===== src/rtl/lives_controller.sv =====
// Game mode and reserve-ship controller with frame-based respawn delay and invulnerability.
// Optional feature: define LIVES_CHEAT_EN to enable the cheat input (refill lives, long invulnerability).
module lives_controller #(
  parameter int START_LIVES   = 3,
  parameter int MAX_RESERVE   = 5,
  parameter int DEATH_FRAMES  = 60,
  parameter int INVULN_FRAMES = 120
) (
  input  logic        clk,
  input  logic        rst,
  input  logic [10:0] xCoord,
  input  logic [10:0] yCoord,
  input  logic        start_btn,
  input  logic        hit,
  input  logic        bonus_life,
  input  logic        cheat,
  output logic [1:0]  mode,
  output logic [2:0]  lives,
  output logic        invuln,
  output logic        respawn,
  output logic        game_over
);

  typedef enum logic [1:0] {
    TITLE     = 2'd0,
    RESPAWN   = 2'd1,
    PLAY      = 2'd2,
    GAME_OVER = 2'd3
  } mode_t;

  localparam logic [2:0] START_L  = 3'(START_LIVES - 1);
  localparam logic [2:0] MAX_L    = 3'(MAX_RESERVE);
  localparam logic [7:0] DEATH_L  = 8'(DEATH_FRAMES);
  localparam logic [7:0] INVULN_L = 8'(INVULN_FRAMES);

  mode_t      mode_q, mode_n;
  logic [2:0] lives_q, lives_n, lives_bonus;
  logic [7:0] inv_cnt, inv_n;
  logic [7:0] death_cnt, death_n;
  logic       respawn_n;
  logic       at_origin, at_origin_q, frame_tick;
  logic       start_q, start_press;

  assign at_origin   = (xCoord == 11'd0) && (yCoord == 11'd0);
  assign frame_tick  = at_origin && !at_origin_q;
  assign start_press = start_btn && !start_q;
  assign lives_bonus = (lives_q >= MAX_L) ? MAX_L : lives_q + 3'd1;

`ifdef LIVES_CHEAT_EN
  logic cheat_q, cheat_press;
  assign cheat_press = cheat && !cheat_q;
`else
  logic unused_cheat;
  assign unused_cheat = cheat;
`endif

  // Next-state logic; a bonus in PLAY is applied before the hit sees the count.
  always_comb begin
    mode_n    = mode_q;
    lives_n   = lives_q;
    inv_n     = inv_cnt;
    death_n   = death_cnt;
    respawn_n = 1'b0;
    unique case (mode_q)
      TITLE: begin
        if (start_press) begin
          mode_n  = PLAY;
          lives_n = START_L;
          inv_n   = INVULN_L;
        end
      end
      PLAY: begin
        if (frame_tick && inv_cnt != 8'd0) inv_n = inv_cnt - 8'd1;
        if (bonus_life) lives_n = lives_bonus;
        if (hit && inv_cnt == 8'd0) begin
          if (lives_n == 3'd0) begin
            mode_n = GAME_OVER;
          end else begin
            lives_n = lives_n - 3'd1;
            death_n = DEATH_L;
            mode_n  = RESPAWN;
          end
        end
      end
      RESPAWN: begin
        if (bonus_life) lives_n = lives_bonus;
        if (frame_tick) begin
          death_n = death_cnt - 8'd1;
          if (death_cnt == 8'd1) begin
            mode_n    = PLAY;
            respawn_n = 1'b1;
            inv_n     = INVULN_L;
          end
        end
      end
      GAME_OVER: begin
        if (start_press) begin
          mode_n  = TITLE;
          lives_n = START_L;
        end
      end
    endcase
`ifdef LIVES_CHEAT_EN
    // The cheat overrides any hit taken in the same cycle.
    if (cheat_press && (mode_q == PLAY || mode_q == RESPAWN)) begin
      lives_n = MAX_L;
      inv_n   = 8'hFF;
      if (mode_q == PLAY) begin
        mode_n  = PLAY;
        death_n = death_cnt;
      end
    end
`endif
  end

  always_ff @(posedge clk) begin
    if (rst) begin
      mode_q      <= TITLE;
      lives_q     <= START_L;
      inv_cnt     <= 8'd0;
      death_cnt   <= 8'd0;
      at_origin_q <= 1'b0;
      start_q     <= 1'b0;
      invuln      <= 1'b0;
      respawn     <= 1'b0;
      game_over   <= 1'b0;
`ifdef LIVES_CHEAT_EN
      cheat_q     <= 1'b0;
`endif
    end else begin
      mode_q      <= mode_n;
      lives_q     <= lives_n;
      inv_cnt     <= inv_n;
      death_cnt   <= death_n;
      at_origin_q <= at_origin;
      start_q     <= start_btn;
      invuln      <= (inv_n != 8'd0);
      respawn     <= respawn_n;
      game_over   <= (mode_n == GAME_OVER);
`ifdef LIVES_CHEAT_EN
      cheat_q     <= cheat;
`endif
    end
  end

  assign mode  = mode_q;
  assign lives = lives_q;

endmodule

===== config.mk =====
export PLATFORM = asap7
export DESIGN_NAME = lives_controller
export DESIGN_NICKNAME = d
export VERILOG_FILES = /design/src/rtl/lives_controller.sv
export SDC_FILE = /design/constraint.sdc
export NUM_CORES = 1
export LEC_CHECK = 0
export BUFFER_PORTS_ARGS = -buffer_cell BUFx4_ASAP7_75t_R
export CAP_MARGIN = 20
export CORE_MARGIN = 1
export CORE_UTILIZATION = 25
export CORNER = TC
export DETAILED_ROUTE_END_ITERATION = 10
export PLACE_DENSITY_LB_ADDON = 0.2
export SYNTH_ARGS = -nofsm -noshare
export SYNTH_HDL_FRONTEND = slang
export SYNTH_SLANG_ARGS = --single-unit

===== constraint.sdc =====
# times in ps, capacitances in fF
create_clock -name clk -period 850 [get_ports clk]
set_clock_uncertainty 5 [all_clocks]
set_input_delay 170 -clock clk [delete_from_list [all_inputs] [get_ports clk]]
set_output_delay 170 -clock clk [all_outputs]
set_load 1 [all_outputs]

==> impl_metrics.env, run 1 <==
export IMPL_fp_dieH_microns=11.8
export IMPL_grt_max_degree=17
export IMPL_clkSlewWorstSetupHoldPaths_ps=51
export IMPL_grtUsageTotal=0.0468
export IMPL_yosysMostFrequentCell="DFFHQNx1"
export IMPL_num_io_pins=36
export IMPL_timing_final_ws_setup_ps=416
export IMPL_hold_violations=0
export IMPL_total_leakage_power_nw=25.5
export IMPL_synthCells=201
export IMPL_root_buffer="BUFx2"
export IMPL_cts_sink_count=26
export IMPL_wirelength_microns=519
export IMPL_die_w_microns=11.8
export IMPL_crit_path_start_kind="input port"
export IMPL_area_growth_pct=22.7
export IMPL_synthTopCellsByCount="DFFHQNx1 (26), INVx1 (22), AO21x1 (15), NAND2x1 (15), NOR2x1 (15)"
export IMPL_dr_wl_m3_microns=242
export IMPL_dp_slack_ps=360
export IMPL_drive_gt1_frac=0.325
export IMPL_worstMarginPinSlew_ps=85.7
export IMPL_avgRoutedWirePerCell_microns=1.70
export IMPL_layout_nets=263
export IMPL_cap_violations=0
export IMPL_synthTopCellsByArea="DFFHQNx1 (31%), AO21x1 (5.4%), NAND2x1 (5.4%), NOR2x1 (5.4%), AOI21x1 (5.3%)"
export IMPL_ys_flop_type="DFFHQNx1"
export IMPL_hold_path_startpoint="death_cnt[4]$_SDFFE_PP0P_"
export IMPL_vdd_drop_max_mv=0.727
export IMPL_worstPathRequired_ps=883
export IMPL_fin_crit_ps=434
export IMPL_synth_area_sq_um=24.2
export IMPL_clk_path_buf_depth=2
export IMPL_rows=36
export IMPL_end_kind="register"
export IMPL_synth_top_area_cell="DFFHQNx1"
export IMPL_drtIter0Drc=36
export IMPL_r2r_start="mode[1]$_SDFF_PP0_"
export IMPL_place_congestion=0.557
export IMPL_status="finished clean"
export IMPL_synth_distinct_cells=32
export IMPL_wl_m2_microns=220
export IMPL_whs_endpoint="death_cnt[4]$_SDFFE_PP0P_"
export IMPL_slew_headroom=0.732
export IMPL_postCtsHoldBufs=0
export IMPL_holdWs_ps=62.9
export IMPL_numCtsBuffers=3
export IMPL_crit_fanout=9
export IMPL_ff2ff_path_depth=7
export IMPL_placed_cells=302
export IMPL_core_sq_um=95.0
export IMPL_clkLatencyLatePin_ps=54
export IMPL_synth_top_cell_area_share=0.314
export IMPL_setup_violations_final=0
export IMPL_grt_pass1_vias=1798
export IMPL_grt_overflow=0
export IMPL_p_per_area_nw_per_um2=2900
export IMPL_m4_wirelength_microns=42
export IMPL_drc=0
export IMPL_holdPathStages=2
export IMPL_ant_nets=0
export IMPL_drtPass1Iterations=4
export IMPL_vias_per_cell=6.21
export IMPL_ys_ff_latch=26
export IMPL_cts_max_level=1
export IMPL_rsz0062_at_grt="no"
export IMPL_arrival_ps=467
export IMPL_r2r_end="death_cnt[7]$_SDFFE_PP0P_"
export IMPL_fin_crit_sh=0.510
export IMPL_synth_avg_cell_area_sq_um=0.120
export IMPL_die_area_sq_um=140
export IMPL_routed_top_layer="M5"
export IMPL_cts_setup_buffers=0
export IMPL_ys_async_sr_fraction=0
export IMPL_fmax_ghz=2.31
export IMPL_numPortBuffers=34
export IMPL_syn_nets=229
export IMPL_vias=1899
export IMPL_ys_warnings_count=1
export IMPL_ys_seq_area_frac=0.314
export IMPL_hp_class="reg -> reg"
export IMPL_nFillCells=470
export IMPL_reg2reg_slack_ps=484
export IMPL_power_w=0.0000860
export IMPL_cts_tree="done"
export IMPL_fin_tns_setup_ps=0
export IMPL_initial_core_util=0.254
export IMPL_place_detailed_hpwl_microns=405
export IMPL_grt_pass1_wl_microns=850
export IMPL_path_class="in -> reg"
export IMPL_instances_no_fill=306
export IMPL_antenna_cells=0
export IMPL_post_cts_resized=0
export IMPL_drv_slew=0
## where the power goes
part           switching (W)  internal [W]  total (W)
Clock              0.0000124    0.00000421  0.0000166
Combinational      0.0000132     0.0000138  0.0000271
Sequential        0.00000308     0.0000393  0.0000424
## registers in the layout, summed over array words and instances (netlist names)
| name | cells |
|---|---|
| death_cnt | 8 |
| inv_cnt | 8 |
| lives | 3 |
| mode | 2 |
| at_origin_q | 1 |
| game_over | 1 |
| invuln | 1 |
| respawn | 1 |
| start_q | 1 |
## layer usage
layer	up-vias	GRT usage
M1	779	-
M2	1024	0.107
M3	86	0.0907
M4	10	0.0174
M5	0	0.0136
M6	0	0
M7	-	0
## cells by family (layout without fill, tap and decap cells)
| kind of cell | Yosys count | after routing | share of synthesized area |
|---|---|---|---|
| and+or+nand+nor | 92 | 92 | 0.357 |
| xor gates and xnor gates | 6 | 6 | 0.0398 |
| AOI/OAI and AO/OA | 48 | 48 | 0.229 |
| buffers and inverters | 29 | 62 | 0.0610 |
| DFF | 26 | 26 | 0.314 |
## per-stage QoR
| stage | cell area [sq um] | utilization |
|---|---|---|
| floorplan | 24.2 | - |
| global placement | 29.3 | 0.309 |
| detailed placement | 29.3 | 0.309 |
| CTS | 29.6 | 0.312 |
| global route | 29.6 | 0.312 |
| finish | 29.6 | 0.312 |
## worst max-delay path by stage
stage	startpoint	to	slack, ps	cells past startpoint
6_report	yCoord[3]	invuln$_SDFF_PP0_	416	8
5_1_grt	yCoord[3]	invuln$_SDFF_PP0_	413	8
4_1_cts	xCoord[0]	invuln$_SDFF_PP0_	418	8
3_5_place_dp	xCoord[0]	invuln$_SDFF_PP0_	360	8
3_3_place_gp	xCoord[0]	invuln$_SDFF_PP0_	359	8
2_1_floorplan	yCoord[1]	invuln$_SDFF_PP0_	402	7
## placed cells by master (no fill, tap or decap), drive strengths merged
cell type	instances
OR2	1
AOI211	1
OAI22	1
OR4	12
OR3	12
OA211	3
XOR2	4
AO22	1
BUF	37
XNOR2	2
OA21	8
NOR2	15
DFFHQN	26
AO21	15
INV	25
NAND2	15
AND3	12
AND5	3
AOI21	11
OR5	3
AO221	1
NOR3	1
AO31	2
AND4	7
AND2	11
OAI21	4
OA31	1
## worst max-delay path, stage by stage
cell and delay (ps):
BUFx4 22, OR4x1 38, OR4x1 65, OR4x1 61, OA211x2 48, AO22x2 30
AND4x2 21, AOI21x1 10
## final cells by class
type / instances / area [sq um] / area share
Sequential cell: 26 / 7.58 / 0.256
Inverter: 24 / 1.09 / 0.0369
Clock buffer: 3 / 0.219 / 0.00738
Multi-Input combinational cell: 146 / 15.1 / 0.510
Timing Repair Buffer: 34 / 3.47 / 0.117
Clock inverter: 1 / 0.0729 / 0.00246
Tap cell: 72 / 2.10 / 0.0708
Note: power is estimated with default switching activity, not from simulation.
==> inputs of run 2 (changes only) <==
clock period = 350 ps   (was 850 ps; I/O delays follow)
==> run 2 against run 1 <==
Against the previous run:
- count of clock-buffer cells in the layout is the same
- hold slack got worse by 30 ps
- first-iteration DRC count fell by 5.6%
- sequential share of layout area shrank 1.7 points
- sequential cell count stayed put
- final area up 7.2%
- critical endpoint is now inv_cnt[1]$_SDFF_PP0_
- largest power group unchanged
==> impl_metrics.env, run 2 (synthesis gave the netlist of run 1 again) <==
export IMPL_status="finished clean"
export IMPL_crit_start="inv_cnt[0]$_SDFF_PP0_"
export IMPL_worstMarginPinSlew_ps=80.6
export IMPL_mostFrequentLayoutCell="BUFx4"
export IMPL_clk_path_buf_depth=2
export IMPL_fin_crit_ps=329
export IMPL_worstPathRequired_ps=390
export IMPL_root_buffer="BUFx2"
export IMPL_vias=1965
export IMPL_wirelength_microns=542
export IMPL_drtIter0Drc=34
export IMPL_avgRoutedWirePerCell_microns=1.65
export IMPL_die_area_sq_um=140
export IMPL_crit_fanout=7
export IMPL_r2r_start="inv_cnt[0]$_SDFF_PP0_"
export IMPL_dp_slack_ps=-23.7
export IMPL_numPortBuffers=34
export IMPL_drive_gt1_frac=0.385
export IMPL_cts_setup_buffers=0
export IMPL_rows=36
export IMPL_m4_wirelength_microns=44
export IMPL_cts_tree="done"
export IMPL_antenna_cells=0
export IMPL_total_leakage_power_nw=29.9
export IMPL_vdd_drop_max_mv=1.52
export IMPL_area_growth_pct=31.5
export IMPL_slowest_delay_ps=70
export IMPL_grt_pass1_wl_microns=857
export IMPL_num_io_pins=36
export IMPL_nFillCells=474
export IMPL_rsz0062_at_grt="no"
export IMPL_post_dp_cell_area_sq_um=31.5
export IMPL_p_per_area_nw_per_um2=6760
export IMPL_drtPass1Iterations=4
export IMPL_fp_dieH_microns=11.8
export IMPL_place_detailed_hpwl_microns=432
export IMPL_grt_max_degree=17
export IMPL_cap_violations=0
export IMPL_clkLatencyLatePin_ps=55
export IMPL_grt_pass1_vias=1862
export IMPL_path_class="reg -> reg"
export IMPL_multi_input_area_sq_um=15.1
export IMPL_wl_m2_microns=238
export IMPL_path_buf_inv=1
export IMPL_register_area_sq_um=7.58
export IMPL_drv_slew=0
export IMPL_cts_max_level=1
export IMPL_end_kind="register"
export IMPL_post_cts_resized=0
export IMPL_initial_core_util=0.254
export IMPL_crit_path_start_kind="register"
export IMPL_die_w_microns=11.8
export IMPL_cts_sink_count=26
export IMPL_fin_crit_sh=0.941
export IMPL_final_cell_mix="BUFx4 (34), DFFHQNx1 (26), INVx1 (22)"
export IMPL_slew_headroom=0.748
export IMPL_core_sq_um=95.0
export IMPL_setup_violations_final=0
export IMPL_fin_area_sq_um=31.8
export IMPL_routed_top_layer="M5"
export IMPL_vias_per_cell=5.97
export IMPL_fmax_ghz=3.04
export IMPL_postCtsHoldBufs=0
export IMPL_hp_class="in -> reg"
export IMPL_clkSlewWorstSetupHoldPaths_ps=51
export IMPL_crit_path_frequent_cell="AO21x1"
export IMPL_grt_overflow=0
export IMPL_crit_chain="AND4x1 -> AND5x1 -> NOR3x1 -> BUFx3 -> AO21x1 -> AO21x1 -> OA21x2 -> NOR2x1"
export IMPL_numCtsBuffers=3
export IMPL_arrival_ps=369
export IMPL_dr_wl_m3_microns=247
export IMPL_drc=0
export IMPL_place_congestion=0.574
export IMPL_hold_violations=0
export IMPL_cp_slowest_cell="DFFHQNx1"
export IMPL_layout_nets=286
export IMPL_ant_nets=0
export IMPL_grtUsageTotal=0.0477
export IMPL_hold_path_startpoint="start_btn"
export IMPL_cp_top_family="simple AND/OR/NAND/NOR gates"
export IMPL_timing_final_ws_setup_ps=20.8
## run 2: cell types whose count changed in the layout (fill, tap and decap cells not counted), sizes merged
cell / before / now
BUF: 37 / 60
## run 2: cell type report
type,instances,share of cell area
tap,72,0.0661
clock inverter,1,0.00229
timing repair buffer,57,0.176
clock buffer,3,0.00688
multi-input combinational,146,0.475
inverter,24,0.0344
sequential,26,0.239
## run 2: report_power, final
part	switching [W]	leakage (nW)	internal (W)
Clock	0.0000298	0.281	0.0000102
Combinational	0.0000345	23.8	0.0000387
Sequential	0.00000601	5.77	0.0000954
## run 2: through the flow
stage / hold WS (ps) / cells / power, W / util / TNS (ps)
after floorplan: 60.4 / 201 / 0.000156 / - / 0
after global placement: 62.0 / 325 / 0.000179 / 0.331 / -129
after detailed placement: 63.8 / 325 / 0.000179 / 0.331 / -126
after CTS: 31.1 / 329 / 0.000216 / 0.334 / 0
after global routing: 29.7 / 329 / 0.000222 / 0.334 / 0
final: 32.6 / 329 / 0.000215 / 0.334 / 0
## run 2: routing by layer
metal | vias up | GRT usage
M7 | - | 0
M6 | 0 | 0
M5 | 0 | 0.0133
M4 | 10 | 0.0174
M3 | 74 | 0.0914
M2 | 1056 | 0.111
M1 | 825 | -
## run 2: final timing paths
path,to,slack (ps),cells after the start
worst max-delay path,inv_cnt[1]$_SDFF_PP0_,21,8
worst min-delay path,start_q$_SDFF_PP0_,33,2
worst max register to register,inv_cnt[1]$_SDFF_PP0_,21,8
worst min register to register,death_cnt[4]$_SDFFE_PP0P_,62,2
==> inputs of run 3 (changes only) <==
SETUP_SLACK_MARGIN = 40.0   (was unset)
==> run 3 against run 2 <==
Against the previous run:
- sequential share of layout area fell by 1.2 points
- first-iteration DRC count fell by 12%
- non-clock buffer count rose by 14
- count of clock-buffer cells in the layout rose by 1
- routed wire length rose by 1.5%
- critical path type unchanged
- largest cell class unchanged
- highest routed layer unchanged
==> impl_metrics.env, run 3 (synthesis gave the netlist of run 1 again) <==
export IMPL_area_growth_pct=38.6
export IMPL_mostFrequentLayoutCell="BUFx3"
export IMPL_end_kind="register"
export IMPL_drtIter0Drc=30
export IMPL_path_class="reg -> reg"
export IMPL_utilization=0.353
export IMPL_fin_crit_sh=0.901
export IMPL_avgRoutedWirePerCell_microns=1.60
export IMPL_swShare=0.319
export IMPL_numCtsBuffers=3
export IMPL_multi_input_area_sq_um=15.4
export IMPL_grt_max_degree=17
export IMPL_vdd_drop_max_mv=1.46
export IMPL_status="finished clean"
export IMPL_cts_max_level=1
export IMPL_crit_fanout=7
export IMPL_wirelength_microns=550
export IMPL_clkSlewWorstSetupHoldPaths_ps=50
export IMPL_layout_nets=300
export IMPL_fmax_ghz=3.17
export IMPL_root_buffer="BUFx2"
export IMPL_grt_overflow=0
export IMPL_crit_path_start_kind="register"
export IMPL_cap_violations=0
export IMPL_p_clk_frac=0.192
export IMPL_comb_power_share=0.361
export IMPL_cts_sink_count=26
export IMPL_dr_wl_m3_microns=244
export IMPL_grt_pass1_vias=1981
export IMPL_total_leakage_power_nw=32.5
export IMPL_hold_violations=0
export IMPL_p_per_area_nw_per_um2=6730
export IMPL_rows=36
export IMPL_die_area_sq_um=140
export IMPL_arrival_ps=352
export IMPL_drc=0
export IMPL_nFillCells=478
export IMPL_fin_tns_setup_ps=0
export IMPL_fin_crit_ps=315
export IMPL_antenna_cells=0
export IMPL_seq_power_share=0.447
export IMPL_place_detailed_hpwl_microns=423
export IMPL_final_cell_mix="BUFx3 (35), DFFHQNx1 (26), BUFx4 (25)"
export IMPL_slew_headroom=0.807
export IMPL_drtPass1Iterations=4
export IMPL_grt_pass1_wl_microns=897
export IMPL_placed_cells=325
export IMPL_hp_class="in -> reg"
export IMPL_register_area_sq_um=7.58
export IMPL_worstMarginPinSlew_ps=61.6
export IMPL_drive_gt1_frac=0.428
export IMPL_rsz0062_at_grt="yes"
export IMPL_instances_no_fill=343
export IMPL_vias_per_cell=5.92
export IMPL_initial_core_util=0.254
export IMPL_dp_slack_ps=-22.2
export IMPL_grtUsageTotal=0.0500
export IMPL_die_w_microns=11.8
export IMPL_place_congestion=0.561
export IMPL_wl_m2_microns=239
export IMPL_drv_slew=0
export IMPL_m4_wirelength_microns=52
export IMPL_ant_nets=0
export IMPL_clk_path_buf_depth=2
export IMPL_cts_tree="done"
export IMPL_worstPathRequired_ps=386
export IMPL_core_sq_um=95.0
export IMPL_timing_final_ws_setup_ps=34.7
export IMPL_vias=2029
export IMPL_p_sw_w=0.0000718
export IMPL_clkLatencyLatePin_ps=53
export IMPL_num_io_pins=36
export IMPL_setup_violations_final=0
export IMPL_numPortBuffers=34
export IMPL_fp_dieH_microns=11.8
export IMPL_p_int_w=0.000154
## run 3: worst max-delay path, stage by stage (launching register included)
cell      delay (ps)
DFFHQNx1          64
BUFx3             22
NAND2x1            8
OR5x1             48
OR3x1             39
AOI21x1           31
AND4x1            39
XNOR2x2           37
NOR2x1            10
## run 3: per-layer routing
layer  up-vias  track usage  part of all wire
M7           -            0                 0
M6           0            0                 0
M5           0       0.0148             0.024
M4          11       0.0204             0.095
M3          91       0.0912              0.44
M2        1075        0.119              0.43
M1         852            -                 -
## run 3: final cells by class
class	count	share of cell area
clock buffer	4	0.0100
inverter	24	0.0327
multi-input combinational	146	0.461
sequential	26	0.226
tap	72	0.0627
timing repair buffer	71	0.208
## run 3: what timing repair did
item	in CTS	in global routing
pin swaps	15	10
resized for setup	12	1
setup endpoints to repair	12	10
hold buffers	0	0
setup buffers	10	4
## run 3: metrics by stage
step           hold slack [ps]  cell area (sq um)  power (W)
2_1_floorplan             60.1               24.2   0.000156
3_3_place_gp              61.7               31.4   0.000180
6_report                  34.6               33.5   0.000225
3_5_place_dp              62.4               31.4   0.000180
4_1_cts                   33.2               33.1   0.000224
5_1_grt                   32.7               33.5   0.000232
## run 3: path summary, 6_finish.rpt
kind	slack, ps	from	cells after the start	end
hold / removal	35	start_btn	2	start_q$_SDFF_PP0_
hold reg to reg	62	death_cnt[4]$_SDFFE_PP0P_	2	death_cnt[4]$_SDFFE_PP0P_
setup / recovery	35	inv_cnt[3]$_SDFF_PP0_	8	death_cnt[7]$_SDFFE_PP0P_
setup reg to reg	35	inv_cnt[3]$_SDFF_PP0_	8	death_cnt[7]$_SDFFE_PP0P_
## run 3: power by group through the flow
stage / sequential, W / combinational (W) / clock [W]
floorplan: 0.000105 / 0.0000517 / 0
global placement: 0.000106 / 0.0000748 / 0
detailed placement: 0.000106 / 0.0000749 / 0
CTS: 0.000101 / 0.0000792 / 0.0000440
global route: 0.000101 / 0.0000851 / 0.0000461
finish: 0.000101 / 0.0000814 / 0.0000432
